### config.mk
export PLATFORM = ihp-sg13g2
export DESIGN_NAME = i2c_controller_flat
export DESIGN_NICKNAME = d
export VERILOG_FILES = /design/src/rtl/i2c_controller_pkg.sv /design/src/rtl/i2c_controller_if.sv /design/src/rtl/i2c_clk_gen.sv /design/src/rtl/i2c_controller.sv /design/src/flat_wrapper.sv
export SDC_FILE = /design/constraint.sdc
export NUM_CORES = 1
export LEC_CHECK = 0
export ABC_CLOCK_PERIOD_IN_PS = 1100
export BUFFER_PORTS_ARGS = -buffer_cell sg13g2_buf_2
export CAP_MARGIN = 5
export CORE_MARGIN = 18
export CORE_UTILIZATION = 51
export CTS_CLUSTER_SIZE = 5
export DETAILED_ROUTE_END_ITERATION = 10
export PLACE_DENSITY_LB_ADDON = 0.3
export RECOVER_POWER = 50
export SETUP_SLACK_MARGIN = 0.05
export SLEW_MARGIN = 20
export SYNTH_ARGS = -nofsm -noshare
export SYNTH_HDL_FRONTEND = slang
export SYNTH_SLANG_ARGS = --single-unit
### constraint.sdc
create_clock -name core_clk -period 1.1 [get_ports core_clk]
set_input_delay 0.11 -clock core_clk [delete_from_list [all_inputs] [get_ports core_clk]]
set_output_delay 0.11 -clock core_clk [all_outputs]
set_load 0.05 [all_outputs]
### src/rtl/i2c_controller_pkg.sv
// Shared types and constants for the single-byte I2C master write engine.
// Contents:
//   state_e    - controller FSM states
//   phase_e    - the four quarter phases of one bus slot
//   ADDR_BITS  - address byte width (7-bit address plus R/W)
//   DATA_BITS  - payload byte width
//   scl_high() - SCL level of a clocked slot for a given phase
package i2c_controller_pkg;

  localparam int unsigned ADDR_BITS = 8;
  localparam int unsigned DATA_BITS = 8;

  typedef enum logic [2:0] {
    StIdle,
    StStart,
    StAddr,
    StAddrAck,
    StData,
    StDataAck,
    StRstart,
    StStop
  } state_e;

  typedef enum logic [1:0] {
    P0 = 2'd0,
    P1 = 2'd1,
    P2 = 2'd2,
    P3 = 2'd3
  } phase_e;

  // Every slot except START holds SCL low for the first half and high for the second.
  function automatic logic scl_high(phase_e ph);
    return (ph == P2) || (ph == P3);
  endfunction

endpackage

### src/rtl/i2c_controller_if.sv
// Bundle of front-end and pad-side signals of i2c_controller.
// Signals:
//   enable, slave_address, data_in, repeated_start_cond - request side
//   sda_in                                               - sampled SDA line
//   sda_out, scl_out                                     - pad drives (1 = release)
//   busy, nack                                           - status
// Modports:
//   master - the controller itself
//   slave  - whatever drives the requests and observes the bus
interface i2c_controller_if;
  logic                                       enable;
  logic [i2c_controller_pkg::ADDR_BITS-1:0]   slave_address;
  logic [i2c_controller_pkg::DATA_BITS-1:0]   data_in;
  logic                                       repeated_start_cond;
  logic                                       sda_in;
  logic                                       sda_out;
  logic                                       scl_out;
  logic                                       busy;
  logic                                       nack;

  modport master (
    input  enable, slave_address, data_in, repeated_start_cond, sda_in,
    output sda_out, scl_out, busy, nack
  );

  modport slave (
    output enable, slave_address, data_in, repeated_start_cond, sda_in,
    input  sda_out, scl_out, busy, nack
  );
endinterface

### src/rtl/i2c_clk_gen.sv
// Quarter-period divider for the I2C controller.
// Ports:
//   core_clk - system clock
//   rst      - synchronous active-high reset
//   clear    - restart the slot at P0 with an empty quarter counter
//   tick     - high on the last core clock of each quarter
//   phase    - current quarter phase P0..P3 within the slot
module i2c_clk_gen
  import i2c_controller_pkg::*;
#(
  parameter int unsigned QTR = 1
) (
  input  logic   core_clk,
  input  logic   rst,
  input  logic   clear,
  output logic   tick,
  output phase_e phase
);

  localparam int unsigned QtrEff = (QTR < 1) ? 1 : QTR;
  localparam int unsigned CntW   = (QtrEff > 1) ? $clog2(QtrEff) : 1;
  localparam logic [CntW-1:0] CntMax = CntW'(QtrEff - 1);

  logic [CntW-1:0] qtr_q, qtr_d;
  logic [1:0]      ph_q, ph_d;

  always_comb begin
    tick  = (qtr_q == CntMax);
    qtr_d = tick ? '0 : qtr_q + 1'b1;
    ph_d  = tick ? ph_q + 2'd1 : ph_q;
    if (clear) begin
      qtr_d = '0;
      ph_d  = 2'd0;
    end
  end

  always_ff @(posedge core_clk) begin
    if (rst) begin
      qtr_q <= '0;
      ph_q  <= 2'd0;
    end else begin
      qtr_q <= qtr_d;
      ph_q  <= ph_d;
    end
  end

  assign phase = phase_e'(ph_q);

endmodule

### src/rtl/i2c_controller.sv
// Single-byte I2C master write engine: START, address, ACK, data, ACK, then STOP
// or repeated START. Every bus slot is four phases of QTR core clocks each.
// Ports:
//   core_clk - system clock, all logic on its rising edge
//   rst      - synchronous active-high reset; aborts a transfer without a STOP
//   bus      - i2c_controller_if.master: requests, sda_in, sda_out/scl_out, busy, nack
module i2c_controller
  import i2c_controller_pkg::*;
#(
  parameter int unsigned QTR = 1
) (
  input logic             core_clk,
  input logic             rst,
  i2c_controller_if.master bus
);

  localparam logic [2:0] AddrMsb = 3'(ADDR_BITS - 1);
  localparam logic [2:0] DataMsb = 3'(DATA_BITS - 1);

  state_e               state_q, state_d;
  logic [ADDR_BITS-1:0] addr_sr_q, addr_sr_d;
  logic [DATA_BITS-1:0] data_sr_q, data_sr_d;
  logic [2:0]           bit_cnt_q, bit_cnt_d;
  logic                 nack_q, nack_d;
  // Bus-free time satisfied; set after one full idle slot, or straight out of reset.
  logic                 free_q, free_d;

  logic   tick;
  phase_e phase;
  logic   clear;
  logic   slot_end;
  logic   sda, scl;

  i2c_clk_gen #(
    .QTR(QTR)
  ) u_clk_gen (
    .core_clk(core_clk),
    .rst     (rst),
    .clear   (clear),
    .tick    (tick),
    .phase   (phase)
  );

  assign slot_end = tick && (phase == P3);

  always_comb begin
    state_d   = state_q;
    addr_sr_d = addr_sr_q;
    data_sr_d = data_sr_q;
    bit_cnt_d = bit_cnt_q;
    nack_d    = nack_q;
    free_d    = free_q;
    clear     = 1'b0;

    unique case (state_q)
      StIdle: begin
        if (slot_end) begin
          free_d = 1'b1;
        end
        if (bus.enable && (free_q || slot_end)) begin
          state_d   = StStart;
          addr_sr_d = bus.slave_address;
          data_sr_d = bus.data_in;
          nack_d    = 1'b0;
          free_d    = 1'b0;
          clear     = 1'b1;
        end
      end
      StStart: begin
        if (slot_end) begin
          state_d   = StAddr;
          bit_cnt_d = AddrMsb;
        end
      end
      StAddr: begin
        if (slot_end) begin
          addr_sr_d = {addr_sr_q[ADDR_BITS-2:0], 1'b0};
          if (bit_cnt_q == 3'd0) begin
            state_d = StAddrAck;
          end else begin
            bit_cnt_d = bit_cnt_q - 3'd1;
          end
        end
      end
      StAddrAck: begin
        if (slot_end) begin
          if (bus.sda_in) begin
            nack_d  = 1'b1;
            state_d = StStop;
          end else begin
            state_d   = StData;
            bit_cnt_d = DataMsb;
          end
        end
      end
      StData: begin
        if (slot_end) begin
          data_sr_d = {data_sr_q[DATA_BITS-2:0], 1'b0};
          if (bit_cnt_q == 3'd0) begin
            state_d = StDataAck;
          end else begin
            bit_cnt_d = bit_cnt_q - 3'd1;
          end
        end
      end
      StDataAck: begin
        if (slot_end) begin
          if (bus.sda_in) begin
            nack_d  = 1'b1;
            state_d = StStop;
          end else if (bus.repeated_start_cond) begin
            state_d = StRstart;
          end else begin
            state_d = StStop;
          end
        end
      end
      StRstart: begin
        if (slot_end) begin
          state_d   = StAddr;
          addr_sr_d = bus.slave_address;
          data_sr_d = bus.data_in;
          bit_cnt_d = AddrMsb;
        end
      end
      StStop: begin
        if (slot_end) begin
          state_d = StIdle;
        end
      end
      default: begin
        state_d = StIdle;
      end
    endcase
  end

  // Line levels decoded from registered state and phase; SDA only moves with SCL high
  // inside START, RSTART and STOP.
  always_comb begin
    sda = 1'b1;
    scl = 1'b1;
    unique case (state_q)
      StIdle: begin
        sda = 1'b1;
        scl = 1'b1;
      end
      StStart: begin
        scl = 1'b1;
        sda = !scl_high(phase);
      end
      StAddr: begin
        scl = scl_high(phase);
        sda = addr_sr_q[ADDR_BITS-1];
      end
      StData: begin
        scl = scl_high(phase);
        sda = data_sr_q[DATA_BITS-1];
      end
      StAddrAck, StDataAck: begin
        scl = scl_high(phase);
        sda = 1'b1;
      end
      StRstart: begin
        scl = scl_high(phase);
        sda = (phase != P3);
      end
      StStop: begin
        scl = scl_high(phase);
        sda = (phase == P3);
      end
      default: begin
        sda = 1'b1;
        scl = 1'b1;
      end
    endcase
  end

  always_ff @(posedge core_clk) begin
    if (rst) begin
      state_q   <= StIdle;
      addr_sr_q <= '0;
      data_sr_q <= '0;
      bit_cnt_q <= 3'd0;
      nack_q    <= 1'b0;
      free_q    <= 1'b1;
    end else begin
      state_q   <= state_d;
      addr_sr_q <= addr_sr_d;
      data_sr_q <= data_sr_d;
      bit_cnt_q <= bit_cnt_d;
      nack_q    <= nack_d;
      free_q    <= free_d;
    end
  end

  assign bus.sda_out = sda;
  assign bus.scl_out = scl;
  assign bus.busy    = (state_q != StIdle);
  assign bus.nack    = nack_q;

endmodule

### src/flat_wrapper.sv
// flat-port wrapper written by rule: the top's interface ports become plain ports
module i2c_controller_flat import i2c_controller_pkg::*;
#(
  parameter int unsigned QTR = 1
)
  (core_clk, rst, bus_enable, bus_slave_address, bus_data_in, bus_repeated_start_cond, bus_sda_in, bus_sda_out, bus_scl_out, bus_busy, bus_nack);
  i2c_controller_if bus_i ();
  input logic core_clk;
  input logic rst;
  input wire logic [$bits(bus_i.enable)-1:0] bus_enable;
  input wire logic [$bits(bus_i.slave_address)-1:0] bus_slave_address;
  input wire logic [$bits(bus_i.data_in)-1:0] bus_data_in;
  input wire logic [$bits(bus_i.repeated_start_cond)-1:0] bus_repeated_start_cond;
  input wire logic [$bits(bus_i.sda_in)-1:0] bus_sda_in;
  output wire logic [$bits(bus_i.sda_out)-1:0] bus_sda_out;
  output wire logic [$bits(bus_i.scl_out)-1:0] bus_scl_out;
  output wire logic [$bits(bus_i.busy)-1:0] bus_busy;
  output wire logic [$bits(bus_i.nack)-1:0] bus_nack;
  assign bus_i.enable = bus_enable;
  assign bus_i.slave_address = bus_slave_address;
  assign bus_i.data_in = bus_data_in;
  assign bus_i.repeated_start_cond = bus_repeated_start_cond;
  assign bus_i.sda_in = bus_sda_in;
  assign bus_sda_out = bus_i.sda_out;
  assign bus_scl_out = bus_i.scl_out;
  assign bus_busy = bus_i.busy;
  assign bus_nack = bus_i.nack;
  i2c_controller #(.QTR(QTR)) u_core (.core_clk(core_clk), .rst(rst), .bus(bus_i));
endmodule
# --- After elaboration in Yosys (flattened, before gate mapping) ---
# Cells that the tools add are included.
totals:
  reg_bits: 27
  out_inout_bits: 4
classes:
  addsub: 3
  eq_ne: 25
  mux: 37
  bitwise: 1
  n_reduce_logical: 27
op_table:
  columns: ["operator", "count"]
  rows:
  - ["$mux 8", 6]
  - ["$pmux 8 s3", 2]
  - ["$mux 3", 15]
  - ["$ne 2x1->1 const B", 13]
  - ["$pmux 3 s7", 1]
  - ["$eq 3x3->1 const B", 4]
  - ["$reduce_and 4->1", 3]
  - ["$reduce_bool 3->1", 4]
  - ["$reduce_or 2->1", 5]
  - ["$pmux 3 s3", 1]
  - ["$reduce_and 9->1", 1]
  - ["$mux 1", 8]
  - ["$eq 3x2->1 const B", 2]
  - ["$logic_not 3->1", 2]
  - ["$ne 2x2->1 const B", 3]
  - ["$pmux 1 s6", 1]
  - ["$reduce_and 6->1", 1]
  - ["$reduce_or 3->1", 2]
  - ["$reduce_or 6->1", 1]
  - ["$eq 2x2->1 const B", 2]
  - ["$pmux 1 s2", 2]
  - ["$reduce_bool 2->1", 2]
  - ["$eq 3x1->1 const B", 1]
  - ["$sub 3x1->3 const B", 1]
  - ["other kinds (8)", 10]

# --- Longest topological paths before layout ---
# Gate-level depths: netlist of run 1.
logic_depth:
  ltp_word: 7
  depth_mapped: 7
  depth_no_buf: 4

# --- Hierarchy ---
# From an unflattened synthesis of run 1, not the netlist that was laid out.
unflattened:
  hier_cells: 213
  area_unflattened_um2: 3095.3
by_module_without_submodules:
  columns: ["module", "n_inst", "cells_each", "area_per_inst_um2", "seq_area_each_um2"]
  rows:
  - ["i2c_controller", 1, 202, 2866.6, 1175.7]
  - ["i2c_clk_gen", 1, 11, 228.6, 147.0]

# --- Worst setup path before layout of run 1 ---
# No wires, ideal clock.
synth_path:
  path_type: "flip-flop to flip-flop"
  start: "reg u_core.u_clk_gen.ph_q[1], in the netlist u_core.u_clk_gen.phase[1]"
  end: "reg u_core.data_sr_q[0]"
  setup_ps: 126
  arrival_ps: 894
  t_required_ps: 974
  path_slack_ps: 79
  stages_incl_launch_ff: 8
  path_buffers: 3
  synth_period_minus_slack_ps: 1021
  cell_sequence: "dfrbpq_1 nand3b_1 buf_4 a221oi_1 buf_2 buf_8 nand3_1 a21oi_1"
synth_between:
  elab_chain_len: 6
  word_cells_on_any_way: 8
  classes_between: "eq/ne: 4; reduce/logical: 4"
synth_rtl:
  columns: ["item", "line_no", "rtl"]
  rows:
  - ["start: declaration", "i2c_clk_gen.sv:25", "logic [1:0] ph_q, ph_d;"]
  - ["start signal: assignment", "i2c_clk_gen.sv:43", "ph_q <= ph_d;"]
  - ["$eq 2x2->1 *", "i2c_controller.sv:44", "assign slot_end = tick && (phase == P3);"]
  - ["$logic_and 1x1->1 *", "i2c_controller.sv:44", null]
  - ["$logic_or 1x1->1", "i2c_controller.sv:60", "if (bus.enable && (free_q || slot_end)) begin"]
  - ["$logic_and 1x1->1", "i2c_controller.sv:60", null]
  - ["$ne 2x1->1 (no line)", null, null]
  - ["$reduce_and 4->1 (no line) *", null, null]
  - ["end signal: assignment", "i2c_controller.sv:189", "data_sr_q <= data_sr_d;"]
  - ["end: declaration", "i2c_controller.sv:22", "logic [DATA_BITS-1:0] data_sr_q, data_sr_d;"]
# Mark *: on every way between the ends. The rest lies on a longest branch, timed or not.
# A chain may end at the register's enable or synchronous reset.

# --- Worst setup path in the final report of run 1 ---
layout_path:
  start: "reg u_core.state_q[1]"
  end: "out bus_busy"
layout_between:
  elab_chain_len: 1
layout_rtl:
  columns: ["item", "line_no", "rtl"]
  rows:
  - ["start: declaration", "i2c_controller.sv:20", "state_e state_q, state_d;"]
  - ["start signal: assignment", "i2c_controller.sv:180", "state_q <= StIdle;"]
  - ["start signal: assignment", "i2c_controller.sv:187", "state_q <= state_d;"]
  - ["$reduce_bool 3->1", "i2c_controller.sv:198", "assign bus.busy = (state_q != StIdle);"]
  - ["end: declaration", "flat_wrapper.sv:17", "output wire logic [$bits(bus_i.busy)-1:0] bus_busy;"]
# No other way between the ends.

==> impl_metrics.json, run 1 <==
{
  "cts_hold_buf": 0,
  "synth.top_cells.by_count": "27 x dfrbpq_1, 21 x nor2_1, 21 x o21ai_1",
  "place.port_buffers": 24,
  "maxSlewHeadroom_pct": 89.9,
  "syn_area_um2": 3040,
  "cp_num_cells": 5,
  "endpoint": "bus_busy",
  "crit_buf_inv": 4,
  "gp_congestion": 0.455,
  "cts-root-buf": "buf_4",
  "seqPwrFrac_pct": 66.6,
  "p_comb_share_pct": 17.1,
  "drive_gt1_share_pct": 22.8,
  "pin_count": 25,
  "rrSetupSlack_ns": -0.01,
  "p_per_area_nw_per_um2": 563,
  "ctsLongestPathBuffers": 2,
  "vias_per_cell": 5.59,
  "grt_util_all_layers_pct": 6.40,
  "n_antenna_cell": 0,
  "ys_ff_latch": 27,
  "maxCapViolCount": 0,
  "p_switching_uw": 421,
  "fmax_mhz": 892,
  "grt_max_degree": 9,
  "synth_cell_types": 28,
  "drt_iter0_markers": 95,
  "initial_core_util_pct": 52.3,
  "crit_start": "u_core.state_q[1]$_SDFFE_PP0P_",
  "rsz0062_at_grt": "true",
  "dr.pass1.iters": 4,
  "synth_top_area_share_pct": 43.6,
  "min_period_over_period_pct": 102,
  "die_y_um": 113,
  "detail-route-antenna-nets": 0,
  "clk_pin_slew_ns": 0.05,
  "worstRegToRegCells": 7,
  "p_leak_nw": 132,
  "die_w_um": 113,
  "core.rowCount": 20,
  "drv_slew": 0,
  "hold_path.class": "in2reg",
  "clkLatencyLatePin_ns": 0.19,
  "drv_fanout": 0,
  "setup_viol": 3,
  "cp.arrival_ns": 1.01,
  "synth_cells": 205,
  "area_growth_syn_to_layout_pct": 28.4,
  "status": "finished, violations left",
  "clock_sink_count": 27,
  "final.setup.tns_ns": -0.0335,
  "path_cells": "buf_8 -> buf_1 -> nor3_1 -> inv_1 -> buf_8",
  "wl_per_cell_um": 19.8,
  "finClkSkew_ns": 0.00393,
  "nets": 316,
  "max-vdd-ir-drop_mv": 4.36,
  "syn_avg_cell_area_um2": 14.8,
  "ys_seq_area_share_pct": 43.6,
  "worstSetupStartpointType": "flop",
  "worst_path_most_repeated_cell": "buf_8",
  "drc": 0,
  "worst_path_largest_cell_delay_ns": 0.24,
  "cts_tree": "built",
  "hold_slack_ns": 0.102,
  "clkPwrFrac_pct": 16.3,
  "synthTopCellsByArea": "dfrbpq_1 44%, o21ai_1 6.3%, nor3_1 6.0%",
  "r2r_end": "u_core.bus.nack$_SDFFE_PP0P_",
  "fin_ws_ns": -0.0207,
  "antenna_found_initial": 0,
  "required_ns": 0.99,
  "path_class": "reg2out",
  "cp_max_fo": 4,
  "core_um2": 5810,
  "synth_most_common_cell": "dfrbpq_1",
  "slowest_stage": "nor3_1",
  "vias": 1643,
  "ys.warnings.count": 1,
  "hpwl_mm": 4.25,
  "tightest_slew_ns": 0.253,
  "fin_crit_ns": 1.12,
  "cts.htree.levels": 2,
  "grt_pass1_wl_mm": 9.37,
  "p_int_mw": 1.77,
  "ys.flop_type": "dfrbpq_1",
  "synth_top_area_cell": "dfrbpq_1",
  "wl_mm": 5.82,
  "timing.rr.start": "u_core.state_q[1]$_SDFFE_PP0P_",
  "die_area_um2": 12800,
  "critPathTopFamily": "buffers and inverters",
  "tap_cells": 0,
  "p_sw_share_pct": 19.2,
  "cts_buffers": 5,
  "grt_pass1_vias": 1675,
  "finalHoldViolCount": 0,
  "violations": "negative setup slack",
  "crit_path_end_kind": "output pin",
  "grt-ovfl-total": 0
}
[what timing repair did]
| action | 4_1_cts | 5_1_grt |
|---|---|---|
| pin swaps | 10 | 6 |
| gates resized for setup | 22 | 15 |
| setup buffers | 10 | 5 |
| endpoints found under the setup margin | 22 | 26 |
[worst min-delay path by stage]
| stage | startpoint | endpoint | slack [ns] | cells past startpoint |
|---|---|---|---|---|
| 6_report | bus_slave_address[0] | u_core.addr_sr_q[0]$_SDFFE_PP0P_ | 0.10 | 3 |
| 5_1_grt | rst | u_core.data_sr_q[6]$_SDFFE_PP0P_ | 0.1 | 2 |
| 4_1_cts | bus_slave_address[0] | u_core.addr_sr_q[0]$_SDFFE_PP0P_ | 0.10 | 3 |
| 3_5_place_dp | u_core.addr_sr_q[0]$_SDFFE_PP0P_ | u_core.addr_sr_q[0]$_SDFFE_PP0P_ | 0.29 | 2 |
| 3_3_place_gp | u_core.data_sr_q[0]$_SDFFE_PP0P_ | u_core.data_sr_q[0]$_SDFFE_PP0P_ | 0.29 | 2 |
| 2_1_floorplan | bus_slave_address[0] | u_core.addr_sr_q[0]$_SDFFE_PP0P_ | 0.22 | 2 |
[per-stage QoR]
step / std cells / util, % / setup WS, ns / total power, mW / area [um^2]
floorplan: 231 / - / 0.0793 / 1.70 / 3220
global placement: 274 / 61.1 / 0.0411 / 1.78 / 3550
detailed placement: 274 / 61.1 / -0.00556 / 1.79 / 3550
CTS: 290 / 65.1 / -0.00976 / 2.17 / 3780
global route: 294 / 67.1 / -0.116 / 2.29 / 3900
finish: 294 / 67.1 / -0.0207 / 2.19 / 3900
[power groups by stage]
stage          logic, mW  registers (mW)  clock network, mW
6_report           0.376            1.46              0.357
3_5_place_dp       0.312            1.48                  0
2_1_floorplan      0.236            1.47                  0
5_1_grt            0.417            1.47              0.409
3_3_place_gp       0.306            1.48                  0
4_1_cts            0.333            1.46              0.373
[layout by cell type (no fill, tap or decap)]
cell type  count
nand3_1       19
o21ai_1       21
nand2_2        1
xnor2_1        3
nor4_1         8
nor2b_2        1
a221oi_1       6
buf_2         38
mux2_1         1
buf_4          6
a21oi_1        7
nand2_1        6
nor3_1        15
dfrbpq_1      23
nor4_2         1
inv_2          1
nor3_2         5
a21o_1         2
nor2_1        18
and3_1        14
a21oi_2        1
a22oi_1        1
tielo          1
and2_1         1
nor2b_1        5
or2_1          2
nor2_2         4
nand3b_1       3
inv_1          6
buf_1         29
dfrbpq_2       4
nand2b_1       9
buf_8          5
tiehi         27
[worst reg2reg max path: cells and delay by family (launching register included)]
family / cells / stage delay [ns]
flip-flops: 1 / 0.21
AND/OR/NAND/NOR: 2 / 0.31
AO/OA/AOI/OAI: 2 / 0.18
buffers and inverters: 3 / 0.30
[final cells by class]
cell class	instances	area, um^2
Fill cell	328	1910
Tie cell	28	203
Multi-Input combinational cell	154	1560
Sequential cell	27	1330
Clock inverter	1	5.44
Inverter	6	34.5
Clock buffer	5	72.6
Timing Repair Buffer	73	688
[kinds of logic after synthesis]
group | Yosys count | share of synthesized area [%]
other cells | 2 | 0.478
compound gates | 38 | 12.7
mux | 1 | 0.598
buf+inv | 22 | 6.63
flops | 27 | 43.6
simple gates | 112 | 34.5
xor+xnor | 3 | 1.43
[flip-flops by register name (all words and copies together) (netlist names)]
signal,count
u_core.addr_sr_q,8
u_core.bit_cnt_q,3
u_core.bus.nack,1
u_core.data_sr_q,8
u_core.free_q,1
u_core.state_q,3
u_core.u_clk_gen.phase,2
u_core.u_clk_gen.qtr_q,1
[metal layers]
layer	vias up	wire (um)	part of all wire [%]	global-route usage [%]
Metal5	-	0	0	0
Metal1	901	-	-	-
Metal3	31	2430	42	10.3
Metal2	711	3270	56	16.0
Metal4	0	120	2.1	0
No activity file was read; power rests on OpenSTA's default activity.
==> run 2: changes to the inputs <==
==> constraint.sdc (replaced) <==
create_clock -name core_clk -period 1.1 [get_ports core_clk]
set_input_delay 0.22 -clock core_clk [delete_from_list [all_inputs] [get_ports core_clk]]
set_output_delay 0.22 -clock core_clk [all_outputs]
set_load 0.05 [all_outputs]
==> impl_metrics.json, run 2 (same netlist as run 1, synthesis figures left out) <==
{
  "status": "finished, violations left",
  "violations": "negative setup slack",
  "drc": 0,
  "maxCapViolCount": 0,
  "whs_path_depth": 3,
  "worstSetupStartpointType": "flop",
  "drv_slew": 0,
  "grt_max_degree": 9,
  "wl_per_cell_um": 21.2,
  "tap_cells": 0,
  "finClkSkew_ns": 0.00535,
  "cts_hold_buf": 0,
  "area_growth_syn_to_layout_pct": 33.6,
  "p_comb_share_pct": 18.6,
  "finalHoldViolCount": 0,
  "die_w_um": 113,
  "grt_util_all_layers_pct": 6.56,
  "clock_sink_count": 27,
  "nFillCells": 301,
  "grt_pass1_wl_mm": 9.43,
  "dpl-instance-area_um2": 3590,
  "cts-root-buf": "buf_4",
  "clkPwrFrac_pct": 16.6,
  "max-vdd-ir-drop_mv": 4.67,
  "drv_fanout": 0,
  "place.port_buffers": 24,
  "top_regs": "u_core.addr_sr_q (8), u_core.data_sr_q (8)",
  "core_um2": 5810,
  "wl_mm": 6.33,
  "cts_buffers": 5,
  "worstRegToRegCells": 8,
  "p_leak_nw": 130,
  "seqPwrFrac_pct": 64.8,
  "grt-ovfl-total": 0,
  "crit_path_end_kind": "output pin",
  "n_antenna_cell": 0,
  "hold_slack_ns": 0.210,
  "rsz0062_at_grt": "true",
  "drive_gt1_share_pct": 24.1,
  "detail-route-antenna-nets": 0,
  "fin_crit_ns": 1.20,
  "cts_tree": "built",
  "dr.pass1.iters": 4,
  "pin_count": 25,
  "final_cell_mix": "37 x buf_1, 28 x buf_2, 27 x tiehi, 22 x dfrbpq_1, 21 x o21ai_1",
  "p_int_mw": 1.80,
  "grt_pass1_vias": 1657,
  "drt_iter0_markers": 92,
  "fin_ws_ns": -0.0958,
  "maxSlewHeadroom_pct": 89.8,
  "tightest_slew_ns": 0.256,
  "die_area_um2": 12800,
  "p_switching_uw": 460,
  "vias": 1715,
  "post-place-ws_ns": -0.0573,
  "required_ns": 0.88,
  "hpwl_mm": 4.44,
  "setup_viol": 2,
  "p_total_mw": 2.26,
  "cp_max_fo": 4,
  "initial_core_util_pct": 52.3,
  "ctsLongestPathBuffers": 2,
  "clk_pin_slew_ns": 0.05,
  "gp_congestion": 0.454,
  "hold_path.class": "in2reg",
  "cts.htree.levels": 2,
  "nets": 321,
  "fmax_mhz": 836,
  "multi_input_area_um2": 1590,
  "fin_area_um2": 4060,
  "vias_per_cell": 5.74,
  "path_class": "reg2out",
  "p_sw_share_pct": 20.3,
  "antenna_found_initial": 0,
  "min_period_over_period_pct": 109,
  "core.rowCount": 20,
  "seq_area_um2": 1330,
  "p_per_area_nw_per_um2": 558,
  "die_y_um": 113,
  "cp.arrival_ns": 0.98,
  "clkLatencyLatePin_ns": 0.20,
  "layout_commonest_cell": "buf_1"
}
[run 2: area by class of cell]
cell class	count	area share [%]
clock buffers	5	1.79
clock inverters	1	0.134
inverters	6	0.895
multi-input cells	154	39.3
flip-flops and latches	27	32.8
tie cells	28	5.01
repair buffers	78	20.0
[run 2: power by group through the flow]
stage	sequential (mW)	clock [mW]	combinational, mW
after global routing	1.47	0.421	0.457
after CTS	1.47	0.384	0.383
after floorplan	1.47	0	0.238
after detailed placement	1.48	0	0.335
after global placement	1.48	0	0.327
final	1.47	0.375	0.422
[run 2: worst paths after layout]
| path | from | to | slack [ns] |
|---|---|---|---|
| max reg2reg | u_core.state_q[1]$_SDFFE_PP0P_ | u_core.state_q[0]$_SDFFE_PP0P_ | 0 |
| max | u_core.state_q[0]$_SDFFE_PP0P_ | bus_sda_out | -0.1 |
| min reg2reg | u_core.addr_sr_q[0]$_SDFFE_PP0P_ | u_core.addr_sr_q[0]$_SDFFE_PP0P_ | 0.31 |
| min | bus_data_in[0] | u_core.data_sr_q[0]$_SDFFE_PP0P_ | 0.21 |
[run 2: worst max-delay path: stages, from the launching register on]
cell	delay, ns
dfrbpq_2	0.24
buf_8	0.09
xnor2_1	0.10
a221oi_1	0.10
a21o_2	0.16
buf_8	0.09
[run 2: routing by layer]
| layer | routed length, um | track usage (%) | up-vias | part of all wire [%] |
|---|---|---|---|---|
| Metal5 | 19 | 0 | - | 0.30 |
| Metal4 | 186 | 0 | 6 | 2.9 |
| Metal3 | 2570 | 10.3 | 47 | 41 |
| Metal2 | 3560 | 16.7 | 748 | 56 |
| Metal1 | - | - | 914 | - |
[run 2: through the flow]
| stage | cells | utilization, % | TNS [ns] |
|---|---|---|---|
| CTS | 288 | 66.8 | -0.0782 |
| detailed placement | 275 | 61.9 | -0.419 |
| floorplan | 231 | - | 0 |
| global route | 299 | 69.8 | -1.04 |
| global placement | 275 | 61.9 | -0.00250 |
| finish | 299 | 69.8 | -0.0966 |
[run 2: what timing repair did]
| item | CTS | global route |
|---|---|---|
| endpoints found under the setup margin | 25 | 23 |
| resized for setup | 25 | 19 |
| pin swaps | 8 | 22 |
| setup buffers | 7 | 12 |
==> run 3: changes to the inputs <==
Settings changed: CELL_PAD_IN_SITES_DETAIL_PLACEMENT set to 1, CELL_PAD_IN_SITES_GLOBAL_PLACEMENT set to 2, CORE_UTILIZATION 51 to 33.
==> impl_metrics.json, run 3 (same netlist as run 1, synthesis figures left out) <==
{
  "core.rowCount": 25,
  "path_class": "reg2out",
  "die_w_um": 132,
  "cts_buffers": 5,
  "nets": 331,
  "critPathTopFamily": "compound AO/OA/AOI/OAI gates",
  "p_per_area_nw_per_um2": 546,
  "maxSlewHeadroom_pct": 91.2,
  "p_total_mw": 2.28,
  "clock_sink_count": 27,
  "cp.arrival_ns": 0.93,
  "n_antenna_cell": 0,
  "drt_iter0_markers": 63,
  "post-place-ws_ns": -0.0227,
  "tap_cells": 0,
  "clk_pin_slew_ns": 0.05,
  "wl_metal2_mm": 3.77,
  "antenna_found_initial": 0,
  "hp-start": "bus_data_in[0]",
  "cts-root-buf": "buf_4",
  "rsz0062_at_grt": "true",
  "p_leak_nw": 294,
  "core_um2": 9030,
  "hold_path.class": "in2reg",
  "finClkSkew_ns": 0.00399,
  "slowest_stage": "dfrbpq_2",
  "wl_per_cell_um": 22.1,
  "wl_mm": 6.84,
  "max-vdd-ir-drop_mv": 8.24,
  "status": "finished, violations left",
  "min_period_over_period_pct": 104,
  "drv_fanout": 0,
  "top_regs": "u_core.addr_sr_q (8), u_core.data_sr_q (8)",
  "dpl-instance-area_um2": 3660,
  "cts_tree": "built",
  "hpwl_mm": 4.95,
  "worstRegToRegCells": 7,
  "required_ns": 0.88,
  "crit_path_end_kind": "output pin",
  "p_comb_share_pct": 18.9,
  "p_switching_uw": 462,
  "gp_congestion": 0.456,
  "pin_count": 25,
  "grt_max_degree": 9,
  "fmax_mhz": 870,
  "cp_max_fo": 5,
  "maxCapViolCount": 0,
  "place.port_buffers": 24,
  "area_growth_syn_to_layout_pct": 37.4,
  "route.metal4.wl_um": 142,
  "p_int_mw": 1.81,
  "timing.rr.start": "u_core.u_clk_gen.phase[1]$_SDFFE_PP0N_",
  "clkLatencyLatePin_ns": 0.20,
  "wl_metal3_mm": 2.93,
  "layout_commonest_cell": "buf_2",
  "clkPwrFrac_pct": 17.0,
  "grt_pass1_vias": 1841,
  "rrSetupSlack_ns": -0.02,
  "fin_crit_ns": 1.15,
  "grt_pass1_wl_mm": 11.2,
  "vias": 1698,
  "ctsLongestPathBuffers": 2,
  "whs_path_depth": 3,
  "die_y_um": 132,
  "place_inst": 283,
  "fin_cells": 309,
  "tightest_slew_ns": 0.220,
  "vias_per_cell": 5.50,
  "worstSetupStartpointType": "flop",
  "hold_end": "u_core.data_sr_q[0]$_SDFFE_PP0P_",
  "detail-route-antenna-nets": 0,
  "setup_viol": 9,
  "top_layer": "Metal4",
  "cts.htree.levels": 2,
  "drive_gt1_share_pct": 25.9,
  "r2r_end": "u_core.data_sr_q[6]$_SDFFE_PP0P_",
  "p_sw_share_pct": 20.3,
  "seqPwrFrac_pct": 64.1,
  "drv_slew": 0,
  "dr.pass1.iters": 4,
  "grt-ovfl-total": 0,
  "crit_buf_inv": 1,
  "fin_ws_ns": -0.0495,
  "violations": "negative setup slack",
  "fin_area_um2": 4170,
  "drc": 0,
  "final_cell_mix": "37 x buf_2, 36 x buf_1, 27 x tiehi, 22 x dfrbpq_1, 21 x o21ai_1",
  "finalHoldViolCount": 0,
  "grt_util_all_layers_pct": 5.60,
  "worst_path_largest_cell_delay_ns": 0.22,
  "path_cells": "and2_1 -> a21oi_2 -> a221oi_1 -> a21o_2 -> buf_8",
  "die_area_um2": 17400,
  "initial_core_util_pct": 33.6
}
==> run 3: cell types whose count changed in the layout (fill, tap and decap cells not counted) <==
cell     previous run  this run
nor4_1              9         6
buf_2              28        37
buf_8              11        13
nor3_2             10         5
buf_1              37        36
nor3_1             10        15
nor4_2              0         3
nand2_2             2         1
nand2_1             5         6
==> run 3: routing by layer <==
metal | vias up | track usage, %
Metal1 | 932 | -
Metal2 | 743 | 14.3
Metal3 | 23 | 8.82
Metal4 | 0 | 0
Metal5 | - | 0
==> run 3: how the worst max path moves through the flow <==
stage,start,to,slack [ns],cells after the start
5_1_grt,u_core.u_clk_gen.phase[1]$_SDFFE_PP0N_,u_core.data_sr_q[3]$_SDFFE_PP0P_,-0.12,7
4_1_cts,u_core.state_q[0]$_SDFFE_PP0P_,bus_sda_out,-0.05,5
3_5_place_dp,u_core.u_clk_gen.phase[1]$_SDFFE_PP0N_,u_core.data_sr_q[0]$_SDFFE_PP0P_,-0.02,6
2_1_floorplan,u_core.u_clk_gen.phase[1]$_SDFFE_PP0N_,u_core.data_sr_q[0]$_SDFFE_PP0P_,0.08,7
6_report,u_core.state_q[1]$_SDFFE_PP0P_,bus_sda_out,-0.05,5
3_3_place_gp,u_core.state_q[2]$_SDFFE_PP0P_,u_core.data_sr_q[0]$_SDFFE_PP0P_,-0.002,6
==> run 3: power by group through the flow <==
stage	sequential, mW	clock (mW)	combinational (mW)
2_1_floorplan	1.47	0	0.238
5_1_grt	1.46	0.445	0.478
3_3_place_gp	1.47	0	0.354
3_5_place_dp	1.48	0	0.358
4_1_cts	1.46	0.407	0.398
6_report	1.46	0.386	0.430
==> run 3: through the flow <==
stage	util [%]	hold WS, ns	TNS, ns
global route	46.2	0.193	-1.77
CTS	44.4	0.197	-0.0477
detailed placement	40.5	0.300	-0.0567
floorplan	-	0.278	0
global placement	40.5	0.293	-0.00224
finish	46.2	0.202	-0.102
==> run 3: final cells by class <==
type	instances	area [um^2]
clock buffer	5	72.6
clock inverter	1	5.44
fill	662	4860
inverter	6	36.3
multi-input combinational	154	1590
sequential	27	1330
tie	28	203
timing repair buffer	88	933
==> run 3: worst reg2reg max path, delay by kind of cell (launching register included) <==
family	cells	stage delay, ns
AOI/OAI and AO/OA	1	0.17
buffers and inverters	3	0.34
DFF	1	0.21
and+or+nand+nor	3	0.29
==> run 3: repair_timing <==
item	CTS	global route
endpoints found under the setup margin	25	28
hold buffers	0	0
setup buffers	18	5
resized for setup	29	22
pin swaps	12	13
